## src/rtl/ysyx22041405_mem_arbiter.sv

```systemverilog
// rtl/ysyx22041405_mem_arbiter.sv - two-requester (IF/LS) single-port memory arbiter
//
// Accepts one request at a time from the IF fetch port or the LS load/store
// port, latches it, issues it on the shared memory port with a valid/ready
// handshake, waits for the response and returns it as a one-cycle pulse to
// the requester that owns the transaction.
//
// Optional build macro: ARB_RR_EN
//   defined   -> round-robin on ties (requester not granted last wins)
//   undefined -> fixed priority, LS wins ties
//
// Ports:
//   clk, rst                      clock, asynchronous active-high reset
//   if_req_*  / if_resp_*         IF fetch request / response
//   ls_req_*  / ls_resp_*         LS load/store request / response
//   mem_req_valid/ready, mem_addr, mem_wdata, mem_we, mem_wmask
//                                 downstream request (latched fields)
//   mem_resp_valid, mem_resp_data downstream response
//   busy                          arbiter not idle
//   owner                         0 = IF, 1 = LS, current/last transaction

module ysyx22041405_mem_arbiter #(
    parameter int WIDTH  = 32,
    parameter int MASK_W = 8
) (
    input  logic              clk,
    input  logic              rst,

    input  logic              if_req_valid,
    input  logic [WIDTH-1:0]  if_req_addr,
    output logic              if_req_ready,
    output logic              if_resp_valid,
    output logic [WIDTH-1:0]  if_resp_data,

    input  logic              ls_req_valid,
    input  logic [WIDTH-1:0]  ls_req_addr,
    input  logic              ls_req_we,
    input  logic [WIDTH-1:0]  ls_req_wdata,
    input  logic [MASK_W-1:0] ls_req_wmask,
    output logic              ls_req_ready,
    output logic              ls_resp_valid,
    output logic [WIDTH-1:0]  ls_resp_data,

    output logic              mem_req_valid,
    input  logic              mem_req_ready,
    output logic [WIDTH-1:0]  mem_addr,
    output logic [WIDTH-1:0]  mem_wdata,
    output logic              mem_we,
    output logic [MASK_W-1:0] mem_wmask,
    input  logic              mem_resp_valid,
    input  logic [WIDTH-1:0]  mem_resp_data,

    output logic              busy,
    output logic              owner
);

    typedef enum logic [1:0] {
        S_IDLE  = 2'd0,
        S_ISSUE = 2'd1,
        S_WAIT  = 2'd2,
        S_RESP  = 2'd3
    } state_t;

    state_t              r_state;
    state_t              w_next;

    logic [WIDTH-1:0]    r_addr;
    logic [WIDTH-1:0]    r_wdata;
    logic                r_we;
    logic [MASK_W-1:0]   r_wmask;
    logic [WIDTH-1:0]    r_resp_data;
    // r_owner doubles as the last-grant register: it is rewritten on every
    // grant and resets to IF, exactly what the round-robin tie-break needs.
    logic                r_owner;

    logic                w_idle;
    logic                w_tie_ls;
    logic                w_grant_if;
    logic                w_grant_ls;

    assign w_idle = (r_state == S_IDLE);

`ifdef ARB_RR_EN
    // Tie goes to whoever was not granted last.
    assign w_tie_ls = ~r_owner;
`else
    // Older instruction (LS) always wins a tie.
    assign w_tie_ls = 1'b1;
`endif

    assign w_grant_ls = w_idle & ls_req_valid & (~if_req_valid | w_tie_ls);
    assign w_grant_if = w_idle & if_req_valid & ~w_grant_ls;

    // State register
    always_ff @(posedge clk or posedge rst) begin
        if (rst) begin
            r_state <= S_IDLE;
        end else begin
            r_state <= w_next;
        end
    end

    // Next-state logic; responses outside WAIT are ignored.
    always_comb begin
        w_next = r_state;
        case (r_state)
            S_IDLE:  if (w_grant_if | w_grant_ls) w_next = S_ISSUE;
            S_ISSUE: if (mem_req_ready)           w_next = S_WAIT;
            S_WAIT:  if (mem_resp_valid)          w_next = S_RESP;
            S_RESP:                               w_next = S_IDLE;
            default:                              w_next = S_IDLE;
        endcase
    end

    // Output logic
    always_comb begin
        if_req_ready  = w_grant_if;
        ls_req_ready  = w_grant_ls;
        mem_req_valid = (r_state == S_ISSUE);
        if_resp_valid = (r_state == S_RESP) & ~r_owner;
        ls_resp_valid = (r_state == S_RESP) &  r_owner;
        busy          = ~w_idle;
        owner         = r_owner;
        mem_addr      = r_addr;
        mem_wdata     = r_wdata;
        mem_we        = r_we;
        mem_wmask     = r_wmask;
        if_resp_data  = r_resp_data;
        ls_resp_data  = r_resp_data;
    end

    // Request/response latches. Request fields are captured only at the
    // grant, so requesters may drop them right after their ready pulse.
    always_ff @(posedge clk or posedge rst) begin
        if (rst) begin
            r_addr      <= '0;
            r_wdata     <= '0;
            r_we        <= 1'b0;
            r_wmask     <= '0;
            r_owner     <= 1'b0;
            r_resp_data <= '0;
        end else begin
            if (w_grant_ls) begin
                r_addr  <= ls_req_addr;
                r_we    <= ls_req_we;
                r_wdata <= ls_req_wdata;
                r_wmask <= ls_req_wmask;
                r_owner <= 1'b1;
            end else if (w_grant_if) begin
                // Fetches are reads: scrub the write fields.
                r_addr  <= if_req_addr;
                r_we    <= 1'b0;
                r_wdata <= '0;
                r_wmask <= '0;
                r_owner <= 1'b0;
            end
            if ((r_state == S_WAIT) && mem_resp_valid) begin
                r_resp_data <= mem_resp_data;
            end
        end
    end

endmodule

```

## config.mk

```make
export PLATFORM = asap7
export DESIGN_NAME = ysyx22041405_mem_arbiter
export DESIGN_NICKNAME = d
export VERILOG_FILES = /design/src/rtl/ysyx22041405_mem_arbiter.sv
export SDC_FILE = /design/constraint.sdc
export NUM_CORES = 1
export LEC_CHECK = 0
export BUFFER_PORTS_ARGS = -buffer_cell BUFx2_ASAP7_75t_R
export CAP_MARGIN = 20
export CORE_MARGIN = 1
export CORE_UTILIZATION = 25
export CORNER = BC
export CTS_BUF_LIST = BUFx8_ASAP7_75t_R
export DETAILED_ROUTE_END_ITERATION = 6
export GPL_TIMING_DRIVEN = 0
export SLEW_MARGIN = 20
export SYNTH_ARGS = -nofsm -noshare
export SYNTH_HDL_FRONTEND = slang
export SYNTH_SLANG_ARGS = --single-unit
```

## constraint.sdc

```tcl
# times in ps, capacitances in fF
create_clock -name clk -period 325 [get_ports clk]
set_clock_uncertainty 5 [all_clocks]
set_input_delay 0 -clock clk [delete_from_list [all_inputs] [get_ports clk]]
set_output_delay 0 -clock clk [all_outputs]
set_load 0.5 [all_outputs]
```

==> results.ini, run 1 <==
[status]
status = finished clean

[sta]
slew_violations = 0
rsz0062_at_grt = no
tightest_slew_ps = 117
period_share_pct = 64.7
setup_tns_ps = 0
max_clock_freq_mhz = 4750
setup_viol = 0
finalCriticalPeriod_ps = 210
slew_headroom_pct = 63.4
hold_viol = 0
timing.hold.ws_ps = 0.867

[setup_path]
crit_start = r_state[1]$_DFFE_PP0P_
worstPathArrival_ps = 205
start_kind = flop
required_ps = 320
critPathKind = flop to output pin
regToRegEndpoint = mem_addr[15]$_DFFE_PP0P_
r2r_slack_ps = 118
worstSetupEndpoint = if_resp_valid
worstReg2RegStart = r_state[1]$_DFFE_PP0P_
cp_max_fo = 10
critPathCaptureType = output pin
reg2reg_depth = 7

[synthesis]
synth_seq_area_share_pct = 51.8
ys_ff_latch = 108
syn-cell-area_um2 = 79.0
syn_inst = 581
ys_warn_count = 1
synth_cell_type_count = 20
syn_avg_cell_area_um2 = 0.136

[cells_and_area]
area_growth_syn_to_layout_pct = 73.8
n_fill_cell = 1559
num-nets-final = 1484
antenna_cells = 0
final_cells = 1476
seq_area_um2 = 40.9
multi_input_area_um2 = 25.3
drive_gt1_share_pct = 59.9

[die]
dieWidth_um = 19.8
start_util_pct = 25.4
fp-row-count = 65
die-area_um2 = 391
die_height_um = 19.8
coreArea_um2 = 311
pin_count = 287

[run]
drv_cap = 0

[cts]
cts_root_buffer = BUFx8
holdBufCountCts = 228
clkTransAtPathRegs_ps = 18
cts_tree = built
cts_resized = 0
h-tree-depth = 3
cts_buffer_depth = 2
clock-sinks = 108
clk_latency_ps = 43
cts_setup_buffers = 0
numCtsBuffers = 9

[route]
routed_wl_um = 2750
dr_total_vias = 8625
viasPerCell = 5.84
ant_nets = 0
wl_per_cell_um = 1.86
drc = 0
drt_iter0_markers = 173
first_pass_iters = 4

[placed_design]
routabilityCongestion = 0.556
portBuffers = 286
dpl.hpwl_um = 1890
dpl.cell_count = 1106

[power]
irDropWorstVdd_mv = 4.59
powerDensity_nw_per_um2 = 22400
power_leakage_uw = 0.0691

[min_path]
hp-start = ls_req_wmask[5]
hp-class = primary input to flop

[grt]
grt_pass1_vias = 7732
grt_max_degree = 44
grtUsageTotal_pct = 7.99
grt_overflow = 0
grt_pass1_wl_um = 3930

[worst min-delay path by stage]
stage | end | depth (start not counted)
5_1_grt | mem_wdata[9]$_DFFE_PP0P_ | 5
6_report | mem_wmask[5]$_DFFE_PP0P_ | 5
4_1_cts | if_resp_data[31]$_DFFE_PP0P_ | 4
3_5_place_dp | mem_wdata[5]$_DFFE_PP0P_ | 2
2_1_floorplan | r_state[1]$_DFFE_PP0P_ | 1
3_3_place_gp | mem_wdata[1]$_DFFE_PP0P_ | 2
[per-layer routing]
layer	track usage [%]	up-vias	routed length, µm
M1	-	3291	-
M2	16.3	4515	904
M3	15.5	639	1300
M4	4.16	178	373
M5	3.36	2	177
M6	0	0	0
M7	0	-	0
[logic make-up after synthesis]
family / count (synthesis) / synth area share [%]
buffers and inverters: 226 / 16.1
and+or+nand+nor: 104 / 12.8
AOI/OAI and AO/OA: 142 / 19.2
other: 1 / 0.0554
DFF: 108 / 51.8
[per-stage QoR]
| step | instance area, µm² | util [%] | setup slack (ps) | total power [µW] |
|---|---|---|---|---|
| 2_1_floorplan | 83.7 | - | 121 | 1900 |
| 3_3_place_gp | 108 | 34.8 | 44.2 | 2420 |
| 3_5_place_dp | 109 | 35.1 | 141 | 2420 |
| 4_1_cts | 128 | 41.2 | 110 | 3020 |
| 5_1_grt | 137 | 44.2 | 103 | 3200 |
| 6_report | 137 | 44.2 | 115 | 3080 |
[state kept, by name, summed over array words and instances, names as in the netlist]
name / flops
mem_wdata: 32
mem_addr: 32
mem_we: 1
owner: 1
if_resp_data: 32
mem_wmask: 8
r_state: 2
[worst max-delay path, cell delays in order, from the launching register on]
cell and delay, ps:
DFFASRHQNx1 48, BUFx3 25, INVx1 22, BUFx2 29, AND3x1 21, BUFx2 15
[synth_stat cells (all sizes together)]
master,number,area (µm²)
AND3,2,0.175
AO21,33,2.89
AND4,63,6.43
OA21,31,3.16
OR2,31,2.71
AO32,42,4.90
AOI21,33,3.85
OA211,1,0.117
INV,147,6.43
BUF,79,6.27
AO221,1,0.146
OAI21,1,0.117
NAND3,1,0.160
DFFASRHQN,108,40.9
AND2,5,0.496
TIEHI,1,0.0437
OR3,2,0.175
[power breakdown]
| part | switching, µW | internal [µW] | total (µW) |
|---|---|---|---|
| Clock | 200 | 143 | 343 |
| Combinational | 756 | 1040 | 1790 |
| Sequential | 107 | 838 | 946 |
[cell type report]
cell class	count	share of cell area, %
Timing Repair Buffer	642	34.4
Buffer	79	4.57
Multi-Input combinational cell	246	18.4
Tap cell	130	2.76
Inverter	147	4.70
Clock buffer	9	1.15
Sequential cell	108	29.8
Tie cell	108	3.44
Clock inverter	7	0.669
[layout by cell type (no fill, tap or decap), types with 9 or more instances in the layout]
cell,count
AO21x1,33
BUFx3,10
INVx1,146
AOI21x1,33
DFFASRHQNx1,108
AND4x1,63
OR2x2,31
OA21x2,31
TIEHIx1,108
BUFx8,9
AO32x1,42
BUFx2,704
Note: power is estimated with default switching activity, not from simulation.
==> run 2: changes to the inputs <==
ABC_AREA = 1   (was default)
clock period = 200 ps   (was 325 ps; I/O delays follow)
==> run 2 against run 1 <==
The run now ends with negative hold slack unresolved; sequential power grew 69%; combinational power grew 57%; via count grew 3.8%; global-route usage shrank 0.87 points; sequential share of layout area shrank 3.4 points; synthesized cell count grew 10%; area after synthesis grew 9.1%; utilization grew 1.4 points; flip-flop and latch count is the same; critical endpoint is now if_resp_data[11]$_DFFE_PP0P_.
==> results.ini, run 2 <==
[status]
status = complete, but fails checks  ; was finished clean
violations = negative hold slack

[synthesis]
syn_avg_cell_area_um2 = 0.135  ; was 0.136 µm²
synth.area.top_cells = DFFASRHQNx1 (47%), OAI21x1 (13%), NAND2x1 (9.8%)  ; was DFFASRHQNx1 (52%), AND4x1 (8.1%), INVx1 (8.1%)
ys_top_cells_by_count = INVx1 (184), DFFASRHQNx1 (108), NAND2x1 (97), OAI21x1 (97), BUFx2 (47)  ; was INVx1 (147), DFFASRHQNx1 (108), BUFx2 (64)
syn_inst = 639  ; was 581
synth_top_area_share_pct = 47.5  ; was 51.8%
synth_compound_area_share_pct = 20.4  ; was 19.2%
synthAdderAreaFrac_pct = 0  ; unchanged
synth_top_area_cell = DFFASRHQNx1  ; unchanged
yosys.area_share.simple_pct = 16.2  ; was 12.8%
yosys.area_share.xor_xnor_pct = 0  ; unchanged
async_flop_share_pct = 100  ; unchanged
synth_comb_area_leader = compound AO/OA/AOI/OAI gates  ; unchanged
syn-cell-area_um2 = 86.2  ; was 79.0 µm²
synth_seq_area_share_pct = 47.5  ; was 51.8%
synth_ff_type = DFFASRHQNx1  ; unchanged
ys_warn_count = 1  ; unchanged
yosysMostFrequentCell = INVx1  ; unchanged
ys_ff_latch = 108  ; unchanged
synth_cell_type_count = 20  ; unchanged

[cts]
h-tree-depth = 3  ; unchanged
clk_latency_ps = 45  ; was 43 ps
cts_root_buffer = BUFx8  ; unchanged
cts_tree = built  ; unchanged
clkTransAtPathRegs_ps = 17  ; was 18 ps
cts_buffer_depth = 2  ; unchanged
numCtsBuffers = 9  ; unchanged
clock-sinks = 108  ; unchanged

[sta]
finalCriticalPeriod_ps = 193
max_clock_freq_mhz = 5180
slew_violations = 0  ; unchanged
setup_viol = 0  ; unchanged
fin_ws_ps = 6.95  ; was 115 ps
timing.hold.ws_ps = -0.438  ; was 0.867 ps
slew_headroom_pct = 77.9  ; was 63.4%
setup_tns_ps = 0  ; unchanged
hold_viol = 2  ; was 0
rsz0062_at_grt = no  ; unchanged
period_share_pct = 96.5
tightest_slew_ps = 70.6  ; was 117 ps

[placed_design]
dpl.hpwl_um = 1790  ; was 1890 µm
pre_cts_ws_ps = 6.71  ; was 141 ps
routabilityCongestion = 0.543  ; was 0.556
portBuffers = 286  ; unchanged

[route]
route.m3.wl_um = 1400  ; was 1300 µm
drt_iter0_markers = 88  ; was 173
viasPerCell = 5.31  ; was 5.84
top_layer = M5
m2_length_um = 998  ; was 904 µm
wl_per_cell_um = 1.68  ; was 1.86 µm
drc = 0  ; unchanged
ant_nets = 0  ; unchanged
wl_m4_um = 278  ; was 373 µm
routed_wl_um = 2840  ; was 2750 µm
first_pass_iters = 4  ; unchanged
dr_total_vias = 8955  ; was 8,625

[setup_path]
cp_slowest_cell = DFFASRHQNx1  ; unchanged
worstReg2RegStart = r_state[1]$_DFFE_PP0P_  ; unchanged
worst_path_most_repeated_cell = BUFx2  ; unchanged
crit_chain = INVx1, AND3x1, BUFx2, BUFx3, NAND2x1, OAI21x1, BUFx2  ; was BUFx3, INVx1, BUFx2, AND3x1, BUFx2
regToRegEndpoint = if_resp_data[11]$_DFFE_PP0P_  ; was mem_addr[15]$_DFFE_PP0P_
r2r_slack_ps = 7  ; was 118 ps
critPathCaptureType = flop  ; was output pin
cp_slowest_stage_delay_ps = 44  ; was 48 ps
reg2reg_depth = 7  ; unchanged
worstPathArrival_ps = 219  ; was 205 ps
critPathKind = flop to flop  ; was flop to output pin
start_kind = flop  ; unchanged
required_ps = 226  ; was 320 ps
cp_max_fo = 10  ; unchanged

[cells_and_area]
antenna_cells = 0  ; unchanged
layout_common_cells = BUFx2 (828), INVx1 (183), DFFASRHQNx1 (108), TIEHIx1 (108)  ; was BUFx2 (704), INVx1 (146), DFFASRHQNx1 (108), TIEHIx1 (108), AND4x1 (63)
drive_gt1_share_pct = 58.3  ; was 59.9%
n_fill_cell = 1566  ; was 1,559
area_growth_syn_to_layout_pct = 80.0  ; was 73.8%
final_common_cell = BUFx2  ; unchanged
num-nets-final = 1688  ; was 1,484

[grt]
grt_overflow = 0  ; unchanged
grtUsageTotal_pct = 7.12  ; was 7.99%
grt_max_degree = 45  ; was 44
grt_pass1_wl_um = 3880  ; was 3930 µm
grt_pass1_vias = 7804  ; was 7,732

[die]
dieWidth_um = 20.6  ; was 19.8 µm
pin_count = 287  ; unchanged
fp-row-count = 68  ; was 65
start_util_pct = 25.3  ; was 25.4%
die_height_um = 20.6  ; was 19.8 µm
coreArea_um2 = 340  ; was 311 µm²
die-area_um2 = 423  ; was 391 µm²

[power]
irDropWorstVdd_mv = 7.21  ; was 4.59 mV
power_leakage_uw = 0.0742  ; was 0.0691 µW
powerDensity_nw_per_um2 = 31900  ; was 22,400 nW/µm²

[run]
drv_cap = 0  ; unchanged

[min_path]
hp-start = if_req_addr[24]  ; was ls_req_wmask[5]
hold_end = mem_addr[24]$_DFFE_PP0P_  ; was mem_wmask[5]$_DFFE_PP0P_
holdPathStages = 7  ; was 5
hp-class = primary input to flop  ; unchanged

run 2: changes by cell type after synthesis, sizes merged, moves of 15 or more:
cell   previous run  this run
AND4             63         0
BUF              79        64
NOR2              0        36
OAI22             0        41
INV             147       186
NAND2             0        98
OR2              31         0
AO32             42         0
OA21             31         0
AOI21            33         1
OAI21             1        97
AO21             33         1
run 2: timing repair:
item                       4_1_cts  5_1_grt
hold endpoints to repair       180      101
setup endpoints to repair        0       35
hold buffers                   241      256
setup buffers                    0        3
gates resized for setup          0        4
run 2: cell families after synthesis:
logic type / Yosys count
buffers and inverters: 250
other: 1
and+or+nand+nor: 139
AOI/OAI and AO/OA: 141
DFF: 108
run 2: worst max-delay path: cells and delay by family, from the launching register on:
family | cells | cell delay [ps]
AND/OR/NAND/NOR | 2 | 34
AO/OA/AOI/OAI | 1 | 6
buffers and inverters | 4 | 87
flip-flops | 1 | 44
run 2: final cells by class:
type	instances	area, µm²	area share [%]
Buffer	64	5.53	3.56
Multi-Input combinational cell	280	31.6	20.4
Clock buffer	9	1.57	1.02
Tap cell	136	3.97	2.56
Tie cell	108	4.72	3.05
Timing Repair Buffer	788	58.0	37.4
Clock inverter	7	0.598	0.385
Inverter	186	8.22	5.30
Sequential cell	108	40.9	26.4
run 2: how the worst max path moves through the flow:
stage	from	end	slack (ps)	cells after the start
6_report	r_state[1]$_DFFE_PP0P_	if_resp_data[11]$_DFFE_PP0P_	7	7
5_1_grt	r_state[0]$_DFFE_PP0P_	mem_addr[3]$_DFFE_PP0P_	0.9	8
4_1_cts	r_state[1]$_DFFE_PP0P_	if_resp_data[17]$_DFFE_PP0P_	2	6
3_5_place_dp	r_state[1]$_DFFE_PP0P_	if_resp_data[6]$_DFFE_PP0P_	7	6
3_3_place_gp	r_state[1]$_DFFE_PP0P_	if_resp_data[0]$_DFFE_PP0P_	8	6
2_1_floorplan	r_state[1]$_DFFE_PP0P_	if_resp_data[10]$_DFFE_PP0P_	23	6
run 2: layer usage:
| metal | GRT usage, % | vias to the layer above |
|---|---|---|
| M1 | - | 3560 |
| M2 | 15.1 | 4678 |
| M3 | 14.0 | 562 |
| M4 | 2.91 | 155 |
| M5 | 2.91 | 0 |
| M6 | 0 | 0 |
| M7 | 0 | - |
run 2: metrics by stage:
stage	hold WS [ps]	cell area, µm²	total power [µW]	cells	utilization (%)
6_report	-0.438	155	4950	1686	45.6
5_1_grt	0.180	155	5160	1686	45.6
3_3_place_gp	8.02	116	4020	1168	34.0
4_1_cts	-37.7	136	4720	1427	40.0
3_5_place_dp	7.79	116	4040	1170	34.2
2_1_floorplan	-4.29	90.9	3160	746	-
run 2: power by group:
group	internal (µW)	switching, µW	total, µW
registers	1350	250	1600
logic	1400	1410	2810
clock network	226	314	540
total	2970	1980	4950
==> run 3: changes to the inputs <==
RECOVER_POWER = 100   (was default)
SLEW_MARGIN = 25   (was 20)
==> run 3 against run 2 <==
The flow now finishes without violations; hold slack gained 0.50 ps; cell area increased by 0.10%; maximum frequency down 0.98%; count of clock-buffer cells in the layout unchanged.
==> results.ini, run 3 (synthesis results as in run 2) <==
[power]
power_leakage_uw = 0.0738  ; was 0.0742 µW
irDropWorstVdd_mv = 7.01  ; was 7.21 mV
powerDensity_nw_per_um2 = 31800  ; was 31,900 nW/µm²

[setup_path]
required_ps = 226  ; about the same
worstPathArrival_ps = 221  ; was 219 ps
cp_slowest_cell = DFFASRHQNx1  ; unchanged
critPathKind = flop to flop  ; unchanged
critPathBufInv = 4  ; unchanged
critPathCaptureType = flop  ; unchanged
start_kind = flop  ; unchanged
cp_max_fo = 10  ; unchanged
cp_slowest_stage_delay_ps = 47  ; was 44 ps
crit_chain = BUFx3, NAND2x2, BUFx3, BUFx2, OAI21x1, NAND2x1, OAI21x1, BUFx2  ; was INVx1, AND3x1, BUFx2, BUFx3, NAND2x1, OAI21x1, BUFx2
path_delay_family = buffers and inverters  ; unchanged

[sta]
tightest_slew_ps = 193  ; was 70.6 ps
fin_ws_ps = 5.03  ; was 6.95 ps
setup_tns_ps = 0  ; unchanged
rsz0062_at_grt = no  ; unchanged
setup_viol = 0  ; unchanged
hold_viol = 0  ; was 2
period_share_pct = 97.5  ; was 96.5%
finalCriticalPeriod_ps = 195  ; was 193 ps
slew_headroom_pct = 39.7  ; was 77.9%
max_clock_freq_mhz = 5130  ; was 5180 MHz
slew_violations = 0  ; unchanged

[run]
drv_cap = 0  ; unchanged

[cells_and_area]
num-nets-final = 1699  ; was 1,688
antenna_cells = 0  ; unchanged
layout_common_cells = BUFx2 (847), INVx1 (184), DFFASRHQNx1 (108), TIEHIx1 (108)  ; was BUFx2 (828), INVx1 (183), DFFASRHQNx1 (108), TIEHIx1 (108)
drive_gt1_share_pct = 58.3  ; about the same
area_growth_syn_to_layout_pct = 80.1  ; was 80.0%
final_common_cell = BUFx2  ; unchanged

[grt]
grtUsageTotal_pct = 7.05  ; was 7.12%
grt_overflow = 0  ; unchanged
grt_pass1_vias = 7576  ; was 7,804
grt_max_degree = 45  ; unchanged
grt_pass1_wl_um = 3830  ; was 3880 µm

[die]
pin_count = 287  ; unchanged
fp-row-count = 68  ; unchanged
dieWidth_um = 20.6  ; unchanged
die_height_um = 20.6  ; unchanged
start_util_pct = 25.3  ; unchanged
die-area_um2 = 423  ; unchanged
coreArea_um2 = 340  ; unchanged

[placed_design]
portBuffers = 286  ; unchanged
dpl.hpwl_um = 1790  ; about the same
pre_cts_ws_ps = 6.05  ; was 6.71 ps
routabilityCongestion = 0.543  ; unchanged

[cts]
cts_buffer_depth = 2  ; unchanged
clk_latency_ps = 43  ; was 45 ps
cts_root_buffer = BUFx8  ; unchanged
clock-sinks = 108  ; unchanged
clkTransAtPathRegs_ps = 16  ; was 17 ps
h-tree-depth = 3  ; unchanged
numCtsBuffers = 9  ; unchanged
cts_tree = built  ; unchanged

[route]
drc = 0  ; unchanged
viasPerCell = 5.38  ; was 5.31
ant_nets = 0  ; unchanged
drt_iter0_markers = 96  ; was 88
first_pass_iters = 4  ; unchanged
m2_length_um = 1030  ; was 998 µm
routed_wl_um = 2890  ; was 2840 µm
dr_total_vias = 9122  ; was 8,955
route.m3.wl_um = 1420  ; was 1400 µm
wl_m4_um = 297  ; was 278 µm
wl_per_cell_um = 1.70  ; was 1.68 µm

[min_path]
hp-class = primary input to flop  ; unchanged

[status]
status = finished clean  ; was complete, but fails checks

==> run 3: cell types whose count changed in the layout (fill, tap and decap cells not counted), moves of 2 or more <==
cell     previous run  this run
BUFx2             828       847
BUFx3              17        11
NOR2x1              6        10
NOR2x2             30        26
BUFx16f             2         0
INVx3               3         1
==> run 3: metal layers <==
metal / GRT usage [%] / vias up / share of wire (%)
M4: 2.96 / 157 / 10
M6: 0 / 0 / 0
M2: 15.5 / 4801 / 36
M3: 13.5 / 582 / 49
M7: 0 / - / 0
M5: 2.68 / 0 / 4.9
M1: - / 3582 / -
==> run 3: area by class of cell <==
class / count / area [µm²]
tie cells: 108 / 4.72
inverters: 186 / 8.19
well taps: 136 / 3.97
repair buffers: 799 / 58.3
plain buffers: 64 / 5.42
fillers: 1549 / 185
clock buffers: 9 / 1.57
clock inverters: 7 / 0.802
multi-input cells: 280 / 31.3
flip-flops and latches: 108 / 40.9
==> run 3: repair_timing <==
action | CTS | global route
endpoints found under the hold margin | 153 | 104
hold buffers | 238 | 269
setup endpoints to repair | 0 | 41
setup buffers | 0 | 4
resized for setup | 0 | 3
==> run 3: through the flow <==
stage	total power [µW]	area, µm²	util, %	instances	hold WS [ps]
after global routing	5140	155	45.7	1697	-0.140
after floorplan	3160	90.9	-	746	-4.29
after detailed placement	4040	116	34.2	1170	8.27
after CTS	4700	136	40.0	1424	-37.8
after global placement	4020	116	34.0	1168	8.02
final	4940	155	45.7	1697	0.0583
==> run 3: final timing paths <==
kind                                           from                      endpoint  slack, ps  depth (start not counted)
min reg2reg                mem_wmask[7]$_DFFE_PP0P_      mem_wmask[7]$_DFFE_PP0P_         33                          1
max in group asynchronous                       rst       mem_addr[5]$_DFFE_PP0P_        105                          6
min                                 ls_req_addr[29]      mem_addr[29]$_DFFE_PP0P_       0.06                          6
min in group asynchronous                       rst  if_resp_data[21]$_DFFE_PP0P_         19                          6
max reg2reg                  r_state[1]$_DFFE_PP0P_       mem_addr[3]$_DFFE_PP0P_          5                          8
max                          r_state[1]$_DFFE_PP0P_       mem_addr[3]$_DFFE_PP0P_          5                          8
==> run 3: worst register-to-register path, stage by stage (launching register included) <==
cell and delay, ps:
DFFASRHQNx1 47, BUFx3 18, NAND2x2 12, BUFx3 20, BUFx2 29, OAI21x1 18
NAND2x1 10, OAI21x1 10, BUFx2 14
==> run 3: report_power, final <==
part           internal (µW)  total [µW]  switching, µW
clock network            226         539            313
registers               1350        1600            252
logic                   1380        2790           1410
